--- config.mk ---
export PLATFORM = asap7
export DESIGN_NAME = datamem_arbiter
export DESIGN_NICKNAME = d
export VERILOG_FILES = /design/src/rtl/datamem_arbiter.sv
export SDC_FILE = /design/constraint.sdc
export NUM_CORES = 1
export LEC_CHECK = 0
export ABC_AREA = 1
export BUFFER_PORTS_ARGS = -buffer_cell BUFx3_ASAP7_75t_R
export CAP_MARGIN = 20
export CORE_MARGIN = 1
export CORE_UTILIZATION = 40
export CORNER = BC
export CTS_BUF_LIST = BUFx2_ASAP7_75t_R BUFx4_ASAP7_75t_R BUFx8_ASAP7_75t_R
export DETAILED_ROUTE_END_ITERATION = 16
export GPL_ROUTABILITY_DRIVEN = 0
export GPL_TIMING_DRIVEN = 0
export PLACE_DENSITY_LB_ADDON = 0.12
export SYNTH_ARGS = -nofsm -noshare
export SYNTH_HDL_FRONTEND = slang
export SYNTH_SLANG_ARGS = --single-unit
--- constraint.sdc ---
# times in ps, capacitances in fF
create_clock -name clk -period 230 [get_ports clk]
set_input_delay 34.5 -clock clk [delete_from_list [all_inputs] [get_ports clk]]
set_output_delay 34.5 -clock clk [all_outputs]
set_load 2 [all_outputs]
--- src/rtl/datamem_arbiter.sv ---
// datamem_arbiter: round-robin arbiter placing two requesters on the single-port data memory.
// Optional grant locking is enabled by defining DATAMEM_ARB_LOCK_EN.
module datamem_arbiter #(
  parameter int ADDR_W   = 16,
  parameter int DATA_W   = 16,
  parameter int MAX_LOCK = 8
) (
  input  logic              clk,
  input  logic              reset,
  input  logic              r0_valid,
  output logic              r0_ready,
  input  logic              r0_we,
  input  logic [ADDR_W-1:0] r0_addr,
  input  logic [DATA_W-1:0] r0_wdata,
  input  logic              r0_lock,
  output logic              r0_rsp_valid,
  output logic [DATA_W-1:0] r0_rsp_data,
  input  logic              r1_valid,
  output logic              r1_ready,
  input  logic              r1_we,
  input  logic [ADDR_W-1:0] r1_addr,
  input  logic [DATA_W-1:0] r1_wdata,
  input  logic              r1_lock,
  output logic              r1_rsp_valid,
  output logic [DATA_W-1:0] r1_rsp_data,
  output logic [ADDR_W-1:0] mem_address,
  output logic              mem_write_enable,
  output logic              mem_read_enable,
  output logic [DATA_W-1:0] mem_write_data,
  input  logic [DATA_W-1:0] mem_read_data
);
  typedef enum logic {ARB, LOCKED} state_t;
  state_t state, state_n;
  logic last_grant, last_grant_n, owner, owner_n;
  logic gnt, g_valid, g_we, act, rd0, rd1;
  logic [ADDR_W-1:0] g_addr;
  logic [DATA_W-1:0] g_wdata;
  // gnt selects requester 1 when set; the tie goes to whoever was not served last
  assign gnt = (state == LOCKED) ? owner
             : (r0_valid & r1_valid) ? ~last_grant
             : ~r0_valid & r1_valid;
  assign g_valid = gnt ? r1_valid : r0_valid;
  assign g_we    = gnt ? r1_we    : r0_we;
  assign g_addr  = gnt ? r1_addr  : r0_addr;
  assign g_wdata = gnt ? r1_wdata : r0_wdata;
  assign act     = reset & g_valid;
  assign r0_ready         = act & ~gnt;
  assign r1_ready         = act & gnt;
  assign mem_address      = act ? g_addr : '0;
  assign mem_write_data   = act ? g_wdata : '0;
  assign mem_write_enable = act & g_we;
  assign mem_read_enable  = act & ~g_we;
  assign rd0 = r0_ready & ~g_we;
  assign rd1 = r1_ready & ~g_we;
  assign last_grant_n = act ? gnt : last_grant;
`ifdef DATAMEM_ARB_LOCK_EN
  localparam int CW = $clog2(MAX_LOCK + 1);
  logic [CW-1:0] lock_cnt, lock_cnt_n, cnt_inc;
  logic g_lock, other_valid, exit_lock;
  assign g_lock      = gnt ? r1_lock : r0_lock;
  assign other_valid = owner ? r0_valid : r1_valid;
  assign cnt_inc     = (lock_cnt == CW'(MAX_LOCK)) ? lock_cnt : lock_cnt + 1'b1;
  assign exit_lock   = ~g_valid | ~g_lock | ((cnt_inc == CW'(MAX_LOCK)) & other_valid);
  // last_grant already equals owner throughout a lock, so the other side wins the next tie
  always_comb begin
    state_n    = state;
    owner_n    = owner;
    lock_cnt_n = lock_cnt;
    if (state == ARB && act && g_lock) begin
      state_n    = LOCKED;
      owner_n    = gnt;
      lock_cnt_n = CW'(1);
    end else if (state == LOCKED) begin
      state_n    = exit_lock ? ARB : LOCKED;
      lock_cnt_n = exit_lock ? '0 : cnt_inc;
    end
  end
  always_ff @(posedge clk or negedge reset)
    if (!reset) lock_cnt <= '0;
    else        lock_cnt <= lock_cnt_n;
`else
  logic unused_lock;
  assign unused_lock = r0_lock ^ r1_lock;
  assign state_n     = ARB;
  assign owner_n     = owner;
`endif
  always_ff @(posedge clk or negedge reset)
    if (!reset) begin
      state        <= ARB;
      last_grant   <= 1'b1;
      owner        <= 1'b0;
      r0_rsp_valid <= 1'b0;
      r1_rsp_valid <= 1'b0;
      r0_rsp_data  <= '0;
      r1_rsp_data  <= '0;
    end else begin
      state        <= state_n;
      last_grant   <= last_grant_n;
      owner        <= owner_n;
      r0_rsp_valid <= rd0;
      r1_rsp_valid <= rd1;
      if (rd0) r0_rsp_data <= mem_read_data;
      if (rd1) r1_rsp_data <= mem_read_data;
    end
endmodule
--- asap7_excerpts/config.mk ---
# From asap7/config.mk (excerpt)
# A value set with ?= is a default, which the design's own settings replace.
export DONT_USE_CELLS          = *x1p*_ASAP7* *xp*_ASAP7*
export DONT_USE_CELLS          += SDF* ICG*
export MIN_ROUTING_LAYER       ?= M2
export MIN_CLK_ROUTING_LAYER   ?= M4
export MAX_ROUTING_LAYER       ?= M7
--- asap7_excerpts/tech.lef ---
# From asap7/lef/asap7_tech_1x_201209.lef (excerpt)
LAYER M1
  TYPE ROUTING ;
  DIRECTION VERTICAL ;
  PITCH 0.036 ;
  WIDTH 0.018 ;
END M1
LAYER M2
  TYPE ROUTING ;
  DIRECTION HORIZONTAL ;
  WIDTH 0.018 ;
  PITCH 0.045 0.036 ;
END M2
LAYER M3
  TYPE ROUTING ;
  DIRECTION VERTICAL ;
  PITCH 0.036 ;
  WIDTH 0.018 ;
END M3
LAYER M4
  TYPE ROUTING ;
  DIRECTION HORIZONTAL ;
  PITCH 0.048 ;
  WIDTH 0.024 ;
END M4
LAYER M5
  TYPE ROUTING ;
  DIRECTION VERTICAL ;
  PITCH 0.048 ;
  WIDTH 0.024 ;
END M5
LAYER M6
  TYPE ROUTING ;
  DIRECTION HORIZONTAL ;
  PITCH 0.064 ;
  WIDTH 0.032 ;
END M6
LAYER M7
  TYPE ROUTING ;
  DIRECTION VERTICAL ;
  PITCH 0.064 ;
  WIDTH 0.032 ;
  TYPE ROUTING ;
  DIRECTION VERTICAL ;
END M7
# From asap7/lef/asap7sc7p5t_28_R_1x_220121a.lef (excerpt)
SITE asap7sc7p5t
  CLASS CORE ;
  SIZE 0.054 BY 0.270 ;
END asap7sc7p5t
--- asap7_excerpts/setRC.tcl ---
# From asap7/setRC.tcl (excerpt)
# kohm/um and fF/um, for estimates until the routed wires are extracted.
set_layer_rc -layer M2 -resistance 4.62311E-02 -capacitance 1.84542E-01
set_layer_rc -layer M3 -resistance 3.63251E-02 -capacitance 1.53955E-01
set_layer_rc -layer M4 -resistance 2.03083E-02 -capacitance 1.89434E-01
set_layer_rc -layer M5 -resistance 1.93005E-02 -capacitance 1.71593E-01
set_layer_rc -layer M6 -resistance 1.18619E-02 -capacitance 1.76146E-01
set_layer_rc -layer M7 -resistance 1.25311E-02 -capacitance 1.47030E-01
set_wire_rc -signal -resistance 3.23151E-02 -capacitance 1.73323E-01
set_wire_rc -clock -resistance 5.13971E-02 -capacitance 1.44549E-01
--- asap7_excerpts/cells.lib ---
/* Excerpt of the cell library that the flow read, with its values unchanged. It holds, for a
   selection of cell families, the type with the most instances after synthesis of the first run.
   Some cells of the worst setup path after layout of the first run are included. Some of that
   path's arcs have their delay table, with only the index points near the path's slews and loads.
   Of an arc's conditions, only those that set its delay on the path are kept. All files have the
   units and conditions of the first. Everything else is left out. */
/* asap7/lib/NLDM/asap7sc7p5t_AO_RVT_FF_nldm_211120.lib.gz */
library (asap7sc7p5t_AO_RVT_FF_nldm_211120) {
  delay_model : table_lookup;
  capacitive_load_unit (1,ff);
  leakage_power_unit : "1pW";
  time_unit : "1ps";
  voltage_unit : "1V";
  nom_temperature : 0;
  nom_voltage : 0.77;
  operating_conditions (PVT_0P77V_0C) {
    process : 1;
    temperature : 0;
    voltage : 0.77;
  }
  lu_table_template (delay_template_7x7_x1) {
    variable_1 : input_net_transition;
    variable_2 : total_output_net_capacitance;
  }
  cell (AO22x1_ASAP7_75t_R) {
    area : 0.13122;
    pin (Y) {
      direction : output;
      function : "(A1 * A2) + (B1 * B2)";
      timing () {
        related_pin : "A1";
        timing_sense : positive_unate;
        timing_type : combinational;
        when : "(A2 * !B1 * B2)";
        cell_fall (delay_template_7x7_x1) {
          index_1 ("5, 10");
          index_2 ("0.72, 1.44");
          values ( \
            "18.2264, 20.5932", \
            "19.461, 21.8363" \
          );
        }
      }
    }
    pin (A1) {
      direction : input;
      capacitance : 0.415121;
      rise_capacitance : 0.415121;
      fall_capacitance : 0.414887;
    }
    pin (A2) {
      direction : input;
      capacitance : 0.451093;
      rise_capacitance : 0.445555;
      fall_capacitance : 0.451093;
    }
    pin (B1) {
      direction : input;
      capacitance : 0.439486;
      rise_capacitance : 0.439486;
      fall_capacitance : 0.434294;
    }
    pin (B2) {
      direction : input;
      capacitance : 0.466129;
      rise_capacitance : 0.466129;
      fall_capacitance : 0.465552;
    }
  }
  cell (AOI21x1_ASAP7_75t_R) {
    area : 0.11664;
    pin (Y) {
      direction : output;
      function : "(!A1 * !B) + (!A2 * !B)";
      timing () {
        related_pin : "A1";
        timing_sense : negative_unate;
        timing_type : combinational;
        cell_fall (delay_template_7x7_x1) {
          index_1 ("5, 10, 20, 40");
          index_2 ("2.88, 5.76");
          values ( \
            "10.717, 16.4825", \
            "12.1756, 17.986", \
            "15.1407, 21.0177", \
            "19.315, 26.7816" \
          );
        }
      }
    }
    pin (A1) {
      direction : input;
      capacitance : 1.23979;
      rise_capacitance : 1.22328;
      fall_capacitance : 1.23979;
    }
    pin (A2) {
      direction : input;
      capacitance : 1.08977;
      rise_capacitance : 1.08884;
      fall_capacitance : 1.08977;
    }
    pin (B) {
      direction : input;
      capacitance : 1.24162;
      rise_capacitance : 1.24162;
      fall_capacitance : 1.23913;
    }
  }
}
/* asap7/lib/NLDM/asap7sc7p5t_INVBUF_RVT_FF_nldm_220122.lib.gz */
library (asap7sc7p5t_INVBUF_RVT_FF_nldm_211120) {
  lu_table_template (delay_template_7x7_x1) {
    variable_1 : input_net_transition;
    variable_2 : total_output_net_capacitance;
  }
  cell (BUFx3_ASAP7_75t_R) {
    area : 0.08748;
    pin (Y) {
      direction : output;
      function : "A";
      timing () {
        related_pin : "A";
        timing_sense : positive_unate;
        timing_type : combinational;
        cell_fall (delay_template_7x7_x1) {
          index_1 ("5, 10");
          index_2 ("1.44, 2.88, 5.76");
          values ( \
            "12.1753, 13.7857, 16.5021", \
            "13.7892, 15.4008, 18.1104" \
          );
        }
      }
    }
    pin (A) {
      direction : input;
      capacitance : 0.693513;
      rise_capacitance : 0.693366;
      fall_capacitance : 0.693513;
    }
  }
  cell (INVx1_ASAP7_75t_R) {
    area : 0.04374;
    leakage_power () {
      value : 32.6162;
    }
    pin (Y) {
      direction : output;
      function : "!A";
      timing () {
        related_pin : "A";
        timing_sense : negative_unate;
        timing_type : combinational;
        cell_rise (delay_template_7x7_x1) {
          index_1 ("10, 20, 40, 80");
          index_2 ("0.72, 1.44, 2.88");
          values ( \
            "6.61307, 8.77241, 12.5882", \
            "8.68634, 11.5546, 16.0743", \
            "11.5826, 15.3862, 21.4407", \
            "15.5679, 20.7902, 28.861" \
          );
        }
      }
    }
    pin (A) {
      direction : input;
      capacitance : 0.683716;
      rise_capacitance : 0.683678;
      fall_capacitance : 0.683716;
    }
  }
  cell (INVx3_ASAP7_75t_R) {
    area : 0.0729;
    pin (Y) {
      direction : output;
      function : "!A";
      timing () {
        related_pin : "A";
        timing_sense : negative_unate;
        timing_type : combinational;
        cell_fall (delay_template_7x7_x1) {
          index_1 ("10, 20");
          index_2 ("5.76, 11.52");
          values ( \
            "8.99894, 13.435", \
            "11.5694, 16.7122" \
          );
        }
      }
    }
    pin (A) {
      direction : input;
      capacitance : 1.95945;
      rise_capacitance : 1.95867;
      fall_capacitance : 1.95945;
    }
  }
}
/* asap7/lib/NLDM/asap7sc7p5t_SIMPLE_RVT_FF_nldm_211120.lib.gz */
library (asap7sc7p5t_SIMPLE_RVT_FF_nldm_250407) {
  lu_table_template (delay_template_7x7) {
    variable_1 : input_net_transition;
    variable_2 : total_output_net_capacitance;
  }
  cell (NAND2x1_ASAP7_75t_R) {
    area : 0.08748;
    cell_leakage_power : 73.0228;
    leakage_power () {
      value : 73.0228;
    }
    pin (Y) {
      direction : output;
      function : "(!A) + (!B)";
    }
    pin (A) {
      direction : input;
      capacitance : 1.07898;
      rise_capacitance : 1.07898;
      fall_capacitance : 1.04531;
    }
    pin (B) {
      direction : input;
      capacitance : 1.08055;
      rise_capacitance : 1.07894;
      fall_capacitance : 1.08055;
    }
  }
  cell (NAND2x2_ASAP7_75t_R) {
    area : 0.1458;
    pin (Y) {
      direction : output;
      function : "(!A) + (!B)";
      timing () {
        related_pin : "B";
        timing_sense : negative_unate;
        timing_type : combinational;
        cell_rise (delay_template_7x7) {
          index_1 ("20, 40");
          index_2 ("1.44, 2.88, 5.76");
          values ( \
            "10.1703, 12.9648, 17.418", \
            "13.4707, 17.103, 22.9483" \
          );
        }
      }
    }
    pin (A) {
      direction : input;
      capacitance : 2.09909;
      rise_capacitance : 2.09909;
      fall_capacitance : 2.03619;
    }
    pin (B) {
      direction : input;
      capacitance : 2.22176;
      rise_capacitance : 2.21795;
      fall_capacitance : 2.22176;
    }
  }
}
/* asap7/lib/NLDM/asap7sc7p5t_SEQ_RVT_FF_nldm_220123.lib */
library (asap7sc7p5t_SEQ_RVT_FF_nldm_220123) {
  lu_table_template (delay_template_7x7) {
    variable_1 : input_net_transition;
    variable_2 : total_output_net_capacitance;
  }
  cell (DFFASRHQNx1_ASAP7_75t_R) {
    area : 0.37908;
    leakage_power () {
      value : 190.671;
    }
    pin (QN) {
      direction : output;
      function : "IQN";
      timing () {
        related_pin : "CLK";
        timing_sense : non_unate;
        timing_type : rising_edge;
        cell_fall (delay_template_7x7) {
          index_1 ("10, 20, 40, 80");
          index_2 ("1.44, 2.88, 5.76");
          values ( \
            "41.9779, 48.2945, 57.9249", \
            "44.7739, 51.0991, 60.73", \
            "48.9207, 55.2367, 64.8754", \
            "54.4289, 60.7485, 70.3828" \
          );
        }
      }
    }
    pin (CLK) {
      direction : input;
      capacitance : 0.503152;
      rise_capacitance : 0.503152;
      fall_capacitance : 0.502958;
    }
    pin (D) {
      direction : input;
      capacitance : 0.623429;
      rise_capacitance : 0.623429;
      fall_capacitance : 0.620511;
    }
    pin (RESETN) {
      direction : input;
      capacitance : 0.802909;
      rise_capacitance : 0.802909;
      fall_capacitance : 0.800303;
    }
    pin (SETN) {
      direction : input;
      capacitance : 1.16446;
      rise_capacitance : 1.16211;
      fall_capacitance : 1.16446;
    }
    ff (IQN,IQNN) {
      clear : "!SETN";
      clocked_on : "CLK";
      next_state : "!D";
      preset : "!RESETN";
    }
  }
}
The excerpt's cells in the synthesized netlist of the first run --
Cells by type:
- NAND2x1 | count 51, total area 4.461 sq um
- INVx1 | count 42, total area 1.837 sq um
- DFFASRHQNx1 | count 35, total area 13.268 sq um
- AO22x1 | count 32, total area 4.199 sq um
- NAND2x2 | count 20, total area 2.916 sq um
- AOI21x1 | count 4, total area 0.467 sq um
- other types (9) | count 51, total area 5.424 sq um
- all cells | count 235, total area 32.572 sq um

Slew, load and delay along the final worst setup path of the first run --
With extracted wires. A load is pins plus wire; the timer also models wire resistance, so a delay can differ from the table's value at that load.
Launch: path kind register to output, clock arrival at the launching flip-flop 37.9 ps
Arc by arc:
- DFFASRHQNx1 | timing arc CLK to QN, edge in and out rise to fall, wire delay to the input 0.0 ps, input slew 25.8 ps, fanout 2, load 1.95 fF, cell delay 48.2 ps, arrival at the output 86.1 ps
- INVx1 | timing arc A to Y, edge in and out fall to rise, wire delay to the input 0.0 ps, input slew 22.3 ps, fanout 2, load 1.96 fF, cell delay 13.6 ps, arrival at the output 99.8 ps
- AOI21x1 | timing arc A1 to Y, edge in and out rise to fall, wire delay to the input 0.1 ps, input slew 17.4 ps, fanout 3, load 4.78 fF, cell delay 18.1 ps, arrival at the output 118.0 ps
- NAND2x2 | timing arc B to Y, edge in and out fall to rise, wire delay to the input 0.4 ps, input slew 27.4 ps, fanout 2, load 2.86 fF, cell delay 14.4 ps, arrival at the output 132.8 ps
- INVx3 | timing arc A to Y, edge in and out rise to fall, wire delay to the input 0.2 ps, input slew 16.3 ps, fanout 7, load 6.08 fF, cell delay 10.6 ps, arrival at the output 143.6 ps
- BUFx6f | timing arc A to Y, edge in and out fall to fall, wire delay to the input 0.6 ps, input slew 14.5 ps, fanout 10, load 5.70 fF, cell delay 16.0 ps, arrival at the output 160.3 ps
- AO22x1 | timing arc A1 to Y, edge in and out fall to fall, wire delay to the input 0.5 ps, input slew 8.8 ps, fanout 1, load 0.83 fF, cell delay 19.5 ps, arrival at the output 180.3 ps
- BUFx3 | timing arc A to Y, edge in and out fall to fall, wire delay to the input 0.1 ps, input slew 8.7 ps, fanout 1, load 2.45 fF, cell delay 14.3 ps, arrival at the output 194.7 ps
End of the path: arrival 195.1 ps, data required time 195.5 ps, setup slack 0.4 ps

==> out/qor.txt, run 1 <==
CLOCK NETWORK
-----------------------------------------------------------------------------------------------
Clock Tree Buf Depth                                                                          2
Worst skew pair latency                                                                   38 ps
Number of levels in the clock H-tree                                                          2
Clock input transition at the sequential cells of the worst setup and hold paths          26 ps
Clock tree from TritonCTS                                                                 built
Clock Sinks                                                                                  35
CTS buffer count                                                                              5
Root buf cell                                                                             BUFx2

CELLS AND AREA
-----------------------------------------------------------------------------------------------
Nets                                                                                        531
Sequential cell area                                                                13.27 sq um
Core occupancy in the finished layout                                                    0.6459
Synthesis-to-finish area growth                                                          58.37%
Fraction of layout cells with a size suffix above 1                                      0.4842
Multi-input combinational cell area                                                 16.27 sq um
Number of filler cells placed in the layout                                                 491
Diode insertion count for antenna repair                                                      0

STA
-----------------------------------------------------------------------------------------------
Maximum clock frequency                                                               4.356 GHz
Number of hold violations in the final report                                                 0
Worst clock skew                                                                       3.462 ps
Worst slew pin tran                                                                    72.93 ps
Remaining max-slew budget at the tightest pin                                            0.7721
Min cycle time layout                                                                  229.6 ps
Total count of max-transition violations in the final report                                  0
Least setup slack across all paths after layout                                       0.4389 ps
Fraction of the cycle the final worst path needs                                         0.9981
Final-report setup violation count                                                            0
Setup repair after global routing missed its margin                                         yes

SETUP PATH
-----------------------------------------------------------------------------------------------
Crit path launch type                                                                      flop
Crit end category                                                                  primary output
Data arrival time of the critical path                                                   195 ps
Req. time, crit path                                                                     196 ps
Maximum fanout along the worst path                                                          10
R2R depth                                                                                     9
Setup slack, reg-to-reg                                                                  0.5 ps
Reg-to-reg critical path startpoint                                                  last_grant
Start-to-end type of the worst setup path                                               reg2out
Endpoint of the lowest-slack register-to-register path                             r1_rsp_data[10]

SYNTHESIS
-----------------------------------------------------------------------------------------------
Adder and majority cell fraction of the synthesized area                                      0
Syn Inst Count                                                                              235
Dominant combinational cell family by area after synthesis                         compound AO/OA/AOI/OAI gates
Cell variety after synth                                                                     15
Syn_area_per_cell                                                                  0.1386 sq um
Cell area after technology mapping                                                  32.57 sq um
Synth Warn #                                                                                  1
Fraction of the mapped netlist area in compound gates                                    0.2641
Synthesized-area fraction occupied by xor and xnor cells                                      0
Basic-gate share of the synthesized area counting and, or, nand and nor cells            0.2319
Count of state elements after synthesis                                                      35
Post-synthesis sequential area ratio                                                     0.4073

GRT
-----------------------------------------------------------------------------------------------
Vias in the first global route                                                            2,856
GR Layer Usage M4                                                                       0.04074
Largest net degree at the start of global routing                                            18
Wire length of the first global-routing pass                                            1418 um
Global routing M3 resource utilization                                                   0.1734
Busiest grt layer                                                                            M2
M2 track demand over resource                                                            0.1962
Total GRT Usage                                                                         0.09149
Residual overflow from global routing                                                         0

POWER
-----------------------------------------------------------------------------------------------
Part of the power in the clock network                                                    0.150
Cell internal pwr                                                                     0.4894 mW
Switching power as a share of total power                                                0.3870
LEAKAGE                                                                                27.86 nW
Sequential power share                                                                    0.332
Logic pwr share                                                                           0.518
Worst ir drop on vdd                                                                    4281 uV
Power density over cell area                                                       15,480 nW/um^2
Power spent charging and discharging nets                                             0.3090 mW

ROUTE
-----------------------------------------------------------------------------------------------
Total wire length after detailed routing                                                 916 um
Total DRC errors in the routed layout                                                         0
Initial detailed-routing violation count                                                     28
Routed length per instance                                                             1.796 um
Pre-antenna DRT Iters                                                                         4
Number of vias after detailed routing                                                     2,884
Number of vias per cell after detailed routing                                            5.655
Antenna-violating nets left                                                                   0

FLOORPLANNING
-----------------------------------------------------------------------------------------------
Horizontal extent of the die                                                           11.02 um
Number of standard-cell rows in the floorplan                                                33
Effective utilization at floorplan                                                       0.4078
Y dimension of the die                                                                 11.02 um
Number of ports placed on the die boundary                                                  158
Area of the placeable core                                                          79.87 sq um
Die footprint                                                                       121.5 sq um

FLOW RUN
-----------------------------------------------------------------------------------------------
Max cap viols                                                                                 0

PLACED DESIGN
-----------------------------------------------------------------------------------------------
HPWL after detailed placement                                                            727 um
Setup Slack @ Placement                                                               -28.98 ps
Number of input and output port buffers inserted                                            155

MIN PATH
-----------------------------------------------------------------------------------------------
Kind of path behind the tightest hold check                                              in2reg
Launch point of the worst hold path                                                mem_read_data[4]
WHS Endpoint                                                                       r1_rsp_data[4]
Worst hold path depth                                                                         3

RUN STATUS
-----------------------------------------------------------------------------------------------
Status                                                                             complete, no violations

[how the worst max path moves through the flow]
stage                           from            endpoint  depth (start not counted)
after global routing      last_grant      mem_address[6]                          7
after floorplan           last_grant  mem_write_data[10]                          6
after CTS                 last_grant     mem_address[13]                          7
after detailed placement       reset      mem_address[8]                          8
after global placement         reset     mem_address[11]                          8
final                     last_grant      mem_address[6]                          7
[power groups by stage]
stage / Clock (mW) / Sequential, mW / Combinational (mW)
finish: 0.120 / 0.265 / 0.414
global route: 0.128 / 0.267 / 0.433
CTS: 0.121 / 0.265 / 0.411
detailed placement: 0 / 0.271 / 0.402
global placement: 0 / 0.271 / 0.400
floorplan: 0 / 0.270 / 0.226
[worst max-delay path: stages, from the launching register on]
cell and delay, ps:
DFFASRHQNx1 48, INVx1 14, AOI21x1 18, NAND2x2 14, INVx3 11, BUFx6f 16
AO22x1 20, BUFx3 14
[layout make-up]
cell class                 instances  share of cell area
clock buffer                       6            0.008479
tie                               35             0.02968
timing repair buffer             167              0.2826
buffer                            13             0.02911
tap                               66             0.03731
sequential                        35              0.2572
inverter                          43             0.03731
clock inverter                     2            0.002826
multi-input combinational        143              0.3154
[placed cells by master (no fill, tap or decap), types with 4 or more instances in the layout]
| cell | Yosys | final |
|---|---|---|
| AO22x1 | 32 | 28 |
| AO22x2 | 0 | 4 |
| AOI21x1 | 4 | 4 |
| BUFx2 | 11 | 17 |
| BUFx3 | 0 | 162 |
| BUFx6f | 1 | 5 |
| DFFASRHQNx1 | 35 | 35 |
| INVx1 | 42 | 41 |
| NAND2x1 | 51 | 50 |
| NAND2x2 | 20 | 21 |
| OAI21x1 | 33 | 33 |
| TIEHIx1 | 1 | 35 |
[per-layer routing]
metal	part of all wire	routed length, um	vias up
M5	0.084	77	0
M4	0.13	120	90
M2	0.34	314	1457
M1	-	-	1131
M3	0.44	404	206
M6	0	0	0
M7	0	0	-
[cells by family after synthesis]
logic type	Yosys count
compound gates	70
buf+inv	56
flops	35
other cells	1
simple gates	73
[synth_stat cells]
master	n	area [sq um]
NAND2x2	20	2.916
BUFx12f	1	0.2624
AOI21x1	4	0.4666
AO21x1	1	0.08748
TIEHIx1	1	0.04374
INVx2	1	0.05832
AO22x1	32	4.199
INVx1	42	1.837
NAND2x1	51	4.461
DFFASRHQNx1	35	13.27
BUFx2	11	0.8019
OAI21x1	33	3.849
NOR2x1	1	0.08748
BUFx6f	1	0.1458
AND3x1	1	0.08748
[per-stage QoR]
step	total power, mW	hold WS (ps)	instance area [sq um]	cells	setup TNS [ps]
2_1_floorplan	0.4960	8.708	34.06	269	0
3_3_place_gp	0.6708	45.43	49.54	490	-914.7
3_5_place_dp	0.6737	45.69	49.54	490	-977.0
4_1_cts	0.7970	0.1487	50.90	504	-10.67
5_1_grt	0.8281	3.666	51.58	510	-242.6
6_report	0.7984	5.780	51.58	510	0
[what timing repair did]
action                     CTS  global route
hold endpoints to repair     4             4
setup endpoints to repair   35            30
gates cloned                 0             0
setup buffers                3             5
gates resized for setup     13             8
hold buffers                 3             1
pin swaps                    3             3
[registers in the layout, indices dropped and copies added, names as in the netlist]
| name | cells |
|---|---|
| r1_rsp_valid | 1 |
| r0_rsp_data | 16 |
| r1_rsp_data | 16 |
| last_grant | 1 |
| r0_rsp_valid | 1 |
No activity file was read; power rests on OpenSTA's default activity.
==> run 2: changes to the inputs <==
- BUFFER_PORTS_ARGS: -buffer_cell BUFx3_ASAP7_75t_R -> default
- CORE_UTILIZATION: 40 -> 39
- DONT_BUFFER_PORTS: default -> 1
==> out/qor.txt, run 2 (synthesis gave the netlist of run 1 again) <==
RUN STATUS
-----------------------------------------------------------------------------------------------
Status                                                                             complete, no violations   unchanged

CELLS AND AREA
-----------------------------------------------------------------------------------------------
Sequential cell area                                                                13.27 sq um   unchanged
Number of filler cells placed in the layout                                                 449   was 491
Nets                                                                                        388   was 531
Post-layout instance area                                                           38.78 sq um   was 51.58 sq um
Non-filler cells in the finished layout                                                     367   was 510
Regs by FF count                                                                   r0_rsp_data: 16 flops, r1_rsp_data: 16 flops   unchanged
Core occupancy in the finished layout                                                    0.4798   was 0.6459
Most frequent cells in the layout                                                  50 x NAND2x1, 40 x INVx1, 35 x DFFASRHQNx1, 35 x TIEHIx1, 33 x OAI21x1   was 162 x BUFx3, 50 x NAND2x1, 41 x INVx1, 35 x DFFASRHQNx1, 35 x TIEHIx1
Multi-input combinational cell area                                                 16.21 sq um   was 16.27 sq um
Most frequent standard cell in the layout excluding fill and tap cells                  NAND2x1   was BUFx3
Diode insertion count for antenna repair                                                      0   unchanged
Fraction of layout cells with a size suffix above 1                                      0.2292   was 0.4842
Synthesis-to-finish area growth                                                          19.07%   was 58.37%

STA
-----------------------------------------------------------------------------------------------
Worst clock skew                                                                       2.443 ps   was 3.462 ps
Number of hold violations in the final report                                                 0   unchanged
Final-report setup violation count                                                            0   unchanged
Remaining max-slew budget at the tightest pin                                            0.6337   was 0.7721
Min cycle time layout                                                                  221.1 ps   was 229.6 ps
Total count of max-transition violations in the final report                                  0   unchanged
Sum of negative setup slack                                                                0 ps   unchanged
Worst slack on hold paths                                                              5.705 ps   was 5.780 ps
Setup repair after global routing missed its margin                                          no   was yes
Maximum clock frequency                                                               4.524 GHz   was 4.356 GHz
Worst slew pin tran                                                                    117.2 ps   was 72.93 ps
Fraction of the cycle the final worst path needs                                         0.9611   was 0.9981
Least setup slack across all paths after layout                                        8.939 ps   was 0.4389 ps

GRT
-----------------------------------------------------------------------------------------------
Largest net degree at the start of global routing                                            36   was 18
Total GRT Usage                                                                         0.07516   was 0.09149
Wire length of the first global-routing pass                                            1162 um   was 1418 um
Vias in the first global route                                                            2,335   was 2,856
Residual overflow from global routing                                                         0   unchanged

CLOCK NETWORK
-----------------------------------------------------------------------------------------------
CTS buffer count                                                                              5   unchanged
Clock tree from TritonCTS                                                                 built   unchanged
Clock Tree Buf Depth                                                                          2   unchanged
Root buf cell                                                                             BUFx2   unchanged
Number of levels in the clock H-tree                                                          2   unchanged
Clock input transition at the sequential cells of the worst setup and hold paths          29 ps   was 26 ps
Clock Sinks                                                                                  35   unchanged
Worst skew pair latency                                                                   38 ps   about the same

SETUP PATH
-----------------------------------------------------------------------------------------------
Crit end category                                                                  primary output   unchanged
Kind of cell adding the most delay to the critical path                              flip-flops   was buffers and inverters
Data arrival time of the critical path                                                   187 ps   was 195 ps
Req. time, crit path                                                                     196 ps   about the same
Cell chain of the critical path                                                    INVx1 -> AOI21x1 -> NAND2x2 -> INVx2 -> BUFx3 -> AO22x1   was INVx1 -> AOI21x1 -> NAND2x2 -> INVx3 -> BUFx6f -> AO22x1 -> BUFx3
Crit path launch type                                                                      flop   unchanged
Maximum fanout along the worst path                                                          10   unchanged
CP max-delay cell                                                                   DFFASRHQNx1   unchanged
Slowest cell delay on critical path                                                       47 ps   was 48 ps
Start-to-end type of the worst setup path                                               reg2out   unchanged
Number of buffers and inverters on the critical path                                          3   was 4

FLOORPLANNING
-----------------------------------------------------------------------------------------------
Number of ports placed on the die boundary                                                  158   unchanged
Number of standard-cell rows in the floorplan                                                33   unchanged
Effective utilization at floorplan                                                       0.4030   was 0.4078
Area of the placeable core                                                          80.83 sq um   was 79.87 sq um
Horizontal extent of the die                                                           11.14 um   was 11.02 um
Die footprint                                                                       124.1 sq um   was 121.5 sq um
Y dimension of the die                                                                 11.14 um   was 11.02 um

ROUTE
-----------------------------------------------------------------------------------------------
Number of vias per cell after detailed routing                                            6.292   was 5.655
Antenna-violating nets left                                                                   0   unchanged
Total DRC errors in the routed layout                                                         0   unchanged
Number of vias after detailed routing                                                     2,309   was 2,884
Pre-antenna DRT Iters                                                                         2   was 4
Initial detailed-routing violation count                                                     16   was 28
Routed length per instance                                                             2.163 um   was 1.796 um
Total wire length after detailed routing                                                 794 um   was 916 um

PLACED DESIGN
-----------------------------------------------------------------------------------------------
Instance area at placement                                                          35.98 sq um   was 49.54 sq um
Number of input and output port buffers inserted                                              0   was 155
Setup Slack @ Placement                                                                15.38 ps   was -28.98 ps
Placed insts                                                                                335   was 490
HPWL after detailed placement                                                          605.3 um   was 727 um

POWER
-----------------------------------------------------------------------------------------------
Power density over cell area                                                       17,500 nW/um^2   was 15,480 nW/um^2
LEAKAGE                                                                                17.69 nW   was 27.86 nW
Tot Pwr                                                                               0.6787 mW   was 0.7984 mW
Worst ir drop on vdd                                                                    4256 uV   was 4281 uV

MIN PATH
-----------------------------------------------------------------------------------------------
Kind of path behind the tightest hold check                                              in2reg   unchanged

FLOW RUN
-----------------------------------------------------------------------------------------------
Max cap viols                                                                                 0   unchanged

[run 2: worst reg2reg max path: cells and delay by family, from the launching register on]
family | cells | stage delay (ps)
buffers and inverters | 3 | 62
AOI/OAI and AO/OA | 2 | 62
DFF | 1 | 47
and+or+nand+nor | 3 | 32
[run 2: path summary, 6_finish.rpt]
check | start | end | slack, ps | depth (start not counted)
max | last_grant | mem_address[10] | 9 | 6
min | mem_read_data[1] | r0_rsp_data[1] | 6 | 3
min in group asynchronous | reset | r0_rsp_data[2] | 12 | 1
max in group asynchronous | reset | last_grant | 168 | 1
max reg2reg | last_grant | r1_rsp_data[6] | 15 | 8
min reg2reg | r0_rsp_data[9] | r0_rsp_data[9] | 52 | 3
[run 2: routing by layer]
| metal | routed length [um] | GRT usage | share of wire | up-vias |
|---|---|---|---|---|
| M3 | 334 | 0.1390 | 0.42 | 190 |
| M7 | 0 | 0 | 0 | - |
| M4 | 122 | 0.05127 | 0.15 | 89 |
| M1 | - | - | - | 845 |
| M5 | 71 | 0.03155 | 0.089 | 0 |
| M2 | 265 | 0.1497 | 0.33 | 1185 |
| M6 | 0 | 0 | 0 | 0 |
[run 2: report_power, final]
part	leakage [nW]	switching (mW)	internal, mW	total, mW
combinational	13.3	0.185	0.0856	0.271
sequential	3.89	0.0145	0.250	0.265
clock	0.500	0.0876	0.0552	0.143
[run 2: area by class of cell]
cell class	count	area share
Clock inverter	2	0.004511
Tie cell	35	0.03947
Timing Repair Buffer	24	0.04737
Sequential cell	35	0.3421
Inverter	43	0.04962
Multi-Input combinational cell	143	0.4180
Tap cell	66	0.04962
Buffer	13	0.03534
Clock buffer	6	0.01391
[run 2: repair_timing]
action,in CTS,in global routing
pin swaps,2,1
hold buffers,17,0
endpoints found under the hold margin,67,0
gates cloned,1,0
setup endpoints to repair,34,30
gates resized for setup,7,5
setup buffers,3,3
==> run 3: changes to the inputs <==
- ABC_AREA: 1 -> default
==> out/qor.txt, run 3 <==
CLOCK NETWORK
-----------------------------------------------------------------------------------------------
Number of levels in the clock H-tree                                                          2   unchanged
# resized after CTS                                                                           0   was 7
Clock Sinks                                                                                  35   unchanged
Clock Tree Buf Depth                                                                          2   unchanged
Clock input transition at the sequential cells of the worst setup and hold paths          25 ps   was 29 ps
Worst skew pair latency                                                                   37 ps   was 38 ps
Root buf cell                                                                             BUFx2   unchanged
CTS buffer count                                                                              5   unchanged
Clock tree from TritonCTS                                                                 built   unchanged

SYNTHESIS
-----------------------------------------------------------------------------------------------
Largest area contributor in the synthesized netlist                                 DFFASRHQNx1   unchanged
Proportion of netlist area held by the largest area contributor                          0.4789   was 0.4073
Top post-synthesis cells by count                                                  38 x INVx1, 35 x DFFASRHQNx1, 32 x AO32x1   was 51 x NAND2x1, 42 x INVx1, 35 x DFFASRHQNx1
Cell area after technology mapping                                                  27.70 sq um   was 32.57 sq um
Count of state elements after synthesis                                                      35   unchanged
Cell variety after synth                                                                     23   was 15
Synth Warn #                                                                                  1   unchanged
Post-synthesis sequential area ratio                                                     0.4789   was 0.4073
Ys async rst share                                                                        1.000   unchanged
Most frequent cell after synthesis                                                        INVx1   was NAND2x1
Top area cells in the synthesized netlist                                          DFFASRHQNx1 48%, AO32x1 13%, AND2x2 6.0%, AO21x1 6.0%, INVx1 6.0%   was DFFASRHQNx1 41%, NAND2x1 14%, AO22x1 13%, OAI21x1 12%, NAND2x2 9.0%
Ys flop type                                                                        DFFASRHQNx1   unchanged
Syn Inst Count                                                                              200   was 235
Syn_area_per_cell                                                                  0.1385 sq um   was 0.1386 sq um

SETUP PATH
-----------------------------------------------------------------------------------------------
Req. time, crit path                                                                     196 ps   about the same
Start-to-end type of the worst setup path                                               reg2out   unchanged
Crit path launch type                                                                      flop   unchanged
Maximum fanout along the worst path                                                          10   unchanged
Data arrival time of the critical path                                                   187 ps   about the same
Crit end category                                                                  primary output   unchanged

STA
-----------------------------------------------------------------------------------------------
Sum of negative setup slack                                                                0 ps   unchanged
Maximum clock frequency                                                               4.524 GHz   about the same
Remaining max-slew budget at the tightest pin                                            0.6504   was 0.6337
Setup repair after global routing missed its margin                                          no   unchanged
Final-report setup violation count                                                            0   unchanged
Min cycle time layout                                                                  221.1 ps   about the same
Total count of max-transition violations in the final report                                  0   unchanged
Worst slack on hold paths                                                              3.414 ps   was 5.705 ps
Worst clock skew                                                                       3.255 ps   was 2.443 ps
Fraction of the cycle the final worst path needs                                         0.9611   about the same
Number of hold violations in the final report                                                 0   unchanged
Worst slew pin tran                                                                    111.9 ps   was 117.2 ps

CELLS AND AREA
-----------------------------------------------------------------------------------------------
Most frequent cells in the layout                                                  38 x INVx1, 35 x DFFASRHQNx1, 35 x TIEHIx1, 33 x BUFx2, 32 x AO32x1   was 50 x NAND2x1, 40 x INVx1, 35 x DFFASRHQNx1, 35 x TIEHIx1, 33 x OAI21x1
Most frequent standard cell in the layout excluding fill and tap cells                    INVx1   was NAND2x1
Regs by FF count                                                                   r0_rsp_data: 16 flops, r1_rsp_data: 16 flops   unchanged
Fraction of layout cells with a size suffix above 1                                      0.3142   was 0.2292
Synthesis-to-finish area growth                                                          18.84%   was 19.07%
Diode insertion count for antenna repair                                                      0   unchanged
Core occupancy in the finished layout                                                    0.4856   was 0.4798
Nets                                                                                        348   was 388

POWER
-----------------------------------------------------------------------------------------------
LEAKAGE                                                                                14.64 nW   was 17.69 nW
Worst ir drop on vdd                                                                    3855 uV   was 4256 uV
Power density over cell area                                                       19,410 nW/um^2   was 17,500 nW/um^2
Tot Pwr                                                                               0.6391 mW   was 0.6787 mW

FLOORPLANNING
-----------------------------------------------------------------------------------------------
Area of the placeable core                                                          67.80 sq um   was 80.83 sq um
Horizontal extent of the die                                                           10.43 um   was 11.14 um
Number of ports placed on the die boundary                                                  158   unchanged
Y dimension of the die                                                                 10.43 um   was 11.14 um
Die footprint                                                                       108.7 sq um   was 124.1 sq um
Effective utilization at floorplan                                                       0.4086   was 0.4030
Number of standard-cell rows in the floorplan                                                30   was 33

ROUTE
-----------------------------------------------------------------------------------------------
M3 Wirelength                                                                            280 um   was 334 um
Initial detailed-routing violation count                                                     36   was 16
Number of vias per cell after detailed routing                                            6.897   was 6.292
Antenna-violating nets left                                                                   0   unchanged
Total wire length after detailed routing                                                 706 um   was 794 um
Pre-antenna DRT Iters                                                                         4   was 2
Sum of M4 wire segment lengths after detailed routing                                    109 um   was 122 um
Routed length per instance                                                             2.199 um   was 2.163 um
Number of vias after detailed routing                                                     2,214   was 2,309
Total DRC errors in the routed layout                                                         0   unchanged
Length of routed wiring on M2                                                            230 um   was 265 um

MIN PATH
-----------------------------------------------------------------------------------------------
Kind of path behind the tightest hold check                                              in2reg   unchanged

GRT
-----------------------------------------------------------------------------------------------
Total GRT Usage                                                                         0.07673   was 0.07516
Residual overflow from global routing                                                         0   unchanged
Wire length of the first global-routing pass                                            1048 um   was 1162 um
Vias in the first global route                                                            2,171   was 2,335
Largest net degree at the start of global routing                                            36   unchanged

PLACED DESIGN
-----------------------------------------------------------------------------------------------
HPWL after detailed placement                                                          545.4 um   was 605.3 um
Number of input and output port buffers inserted                                              0   unchanged

FLOW RUN
-----------------------------------------------------------------------------------------------
Max cap viols                                                                                 0   unchanged

RUN STATUS
-----------------------------------------------------------------------------------------------
Status                                                                             complete, no violations   unchanged

-- run 3: cell types whose count changed after synthesis, sizes merged, moves of 2 or more --
cell / change
AO32: +32
NAND2: -67
BUF: +2
AO21: +30
AND2: +20
AOI21: -4
NOR2: +14
OAI21: -33
AO22: -32
AO33: +2
INV: -3
-- run 3: cell families after synthesis --
family                 share of synthesized area
AOI/OAI and AO/OA                         0.2668
buffers and inverters                     0.1184
DFF                                       0.4789
other                                   0.001579
and+or+nand+nor                           0.1342
-- run 3: per-layer routing --
layer,vias to the layer above,share of wire,GRT usage
M3,236,0.40,0.1273
M7,-,0,0
M4,110,0.15,0.05580
M1,770,-,-
M5,0,0.12,0.05227
M2,1098,0.33,0.1501
M6,0,0,0
-- run 3: worst max-delay path, cell delays in order, from the launching register on --
cell and delay, ps:
DFFASRHQNx1 49, INVx2 9, NAND2x1 12, AND3x2 27
BUFx2 23, AO32x1 28
-- run 3: metrics by stage --
step / std cells / worst slack (ps) / area (sq um)
6_report: 321 / 8.948 / 32.92
4_1_cts: 321 / 8.222 / 32.92
3_5_place_dp: 294 / 40.41 / 30.94
5_1_grt: 321 / 2.476 / 32.92
2_1_floorplan: 234 / 50.50 / 29.19
3_3_place_gp: 294 / 40.96 / 30.94
-- run 3: final timing paths --
check	to	start	cells after the start	slack [ps]
worst max-delay path	mem_address[12]	last_grant	5	9
worst min-delay path	r0_rsp_data[9]	mem_read_data[9]	3	3
worst max register to register	r0_rsp_data[1]	last_grant	6	55
worst min register to register	r0_rsp_data[10]	r0_rsp_data[10]	2	53
max in group asynchronous	last_grant	reset	1	168
min in group asynchronous	r0_rsp_data[6]	reset	1	12
-- run 3: repair_timing --
action | in CTS | in global routing
endpoints found under the setup margin | 29 | 0
setup buffers | 1 | 0
endpoints found under the hold margin | 66 | 0
hold buffers | 18 | 0
-- run 3: report_power, final --
group | switching [mW] | leakage (nW) | internal (mW)
clock network | 0.0779 | 0.359 | 0.0391
logic | 0.130 | 10.3 | 0.108
registers | 0.0262 | 3.99 | 0.258
-- run 3: area by class of cell --
class,count,area (sq um)
Buffer,15,1.502
Clock buffer,6,0.4374
Clock inverter,2,0.1458
Fill cell,375,34.88
Inverter,40,1.779
Multi-Input combinational cell,109,11.11
Sequential cell,35,13.27
Tap cell,60,1.750
Tie cell,35,1.531
Timing Repair Buffer,19,1.400
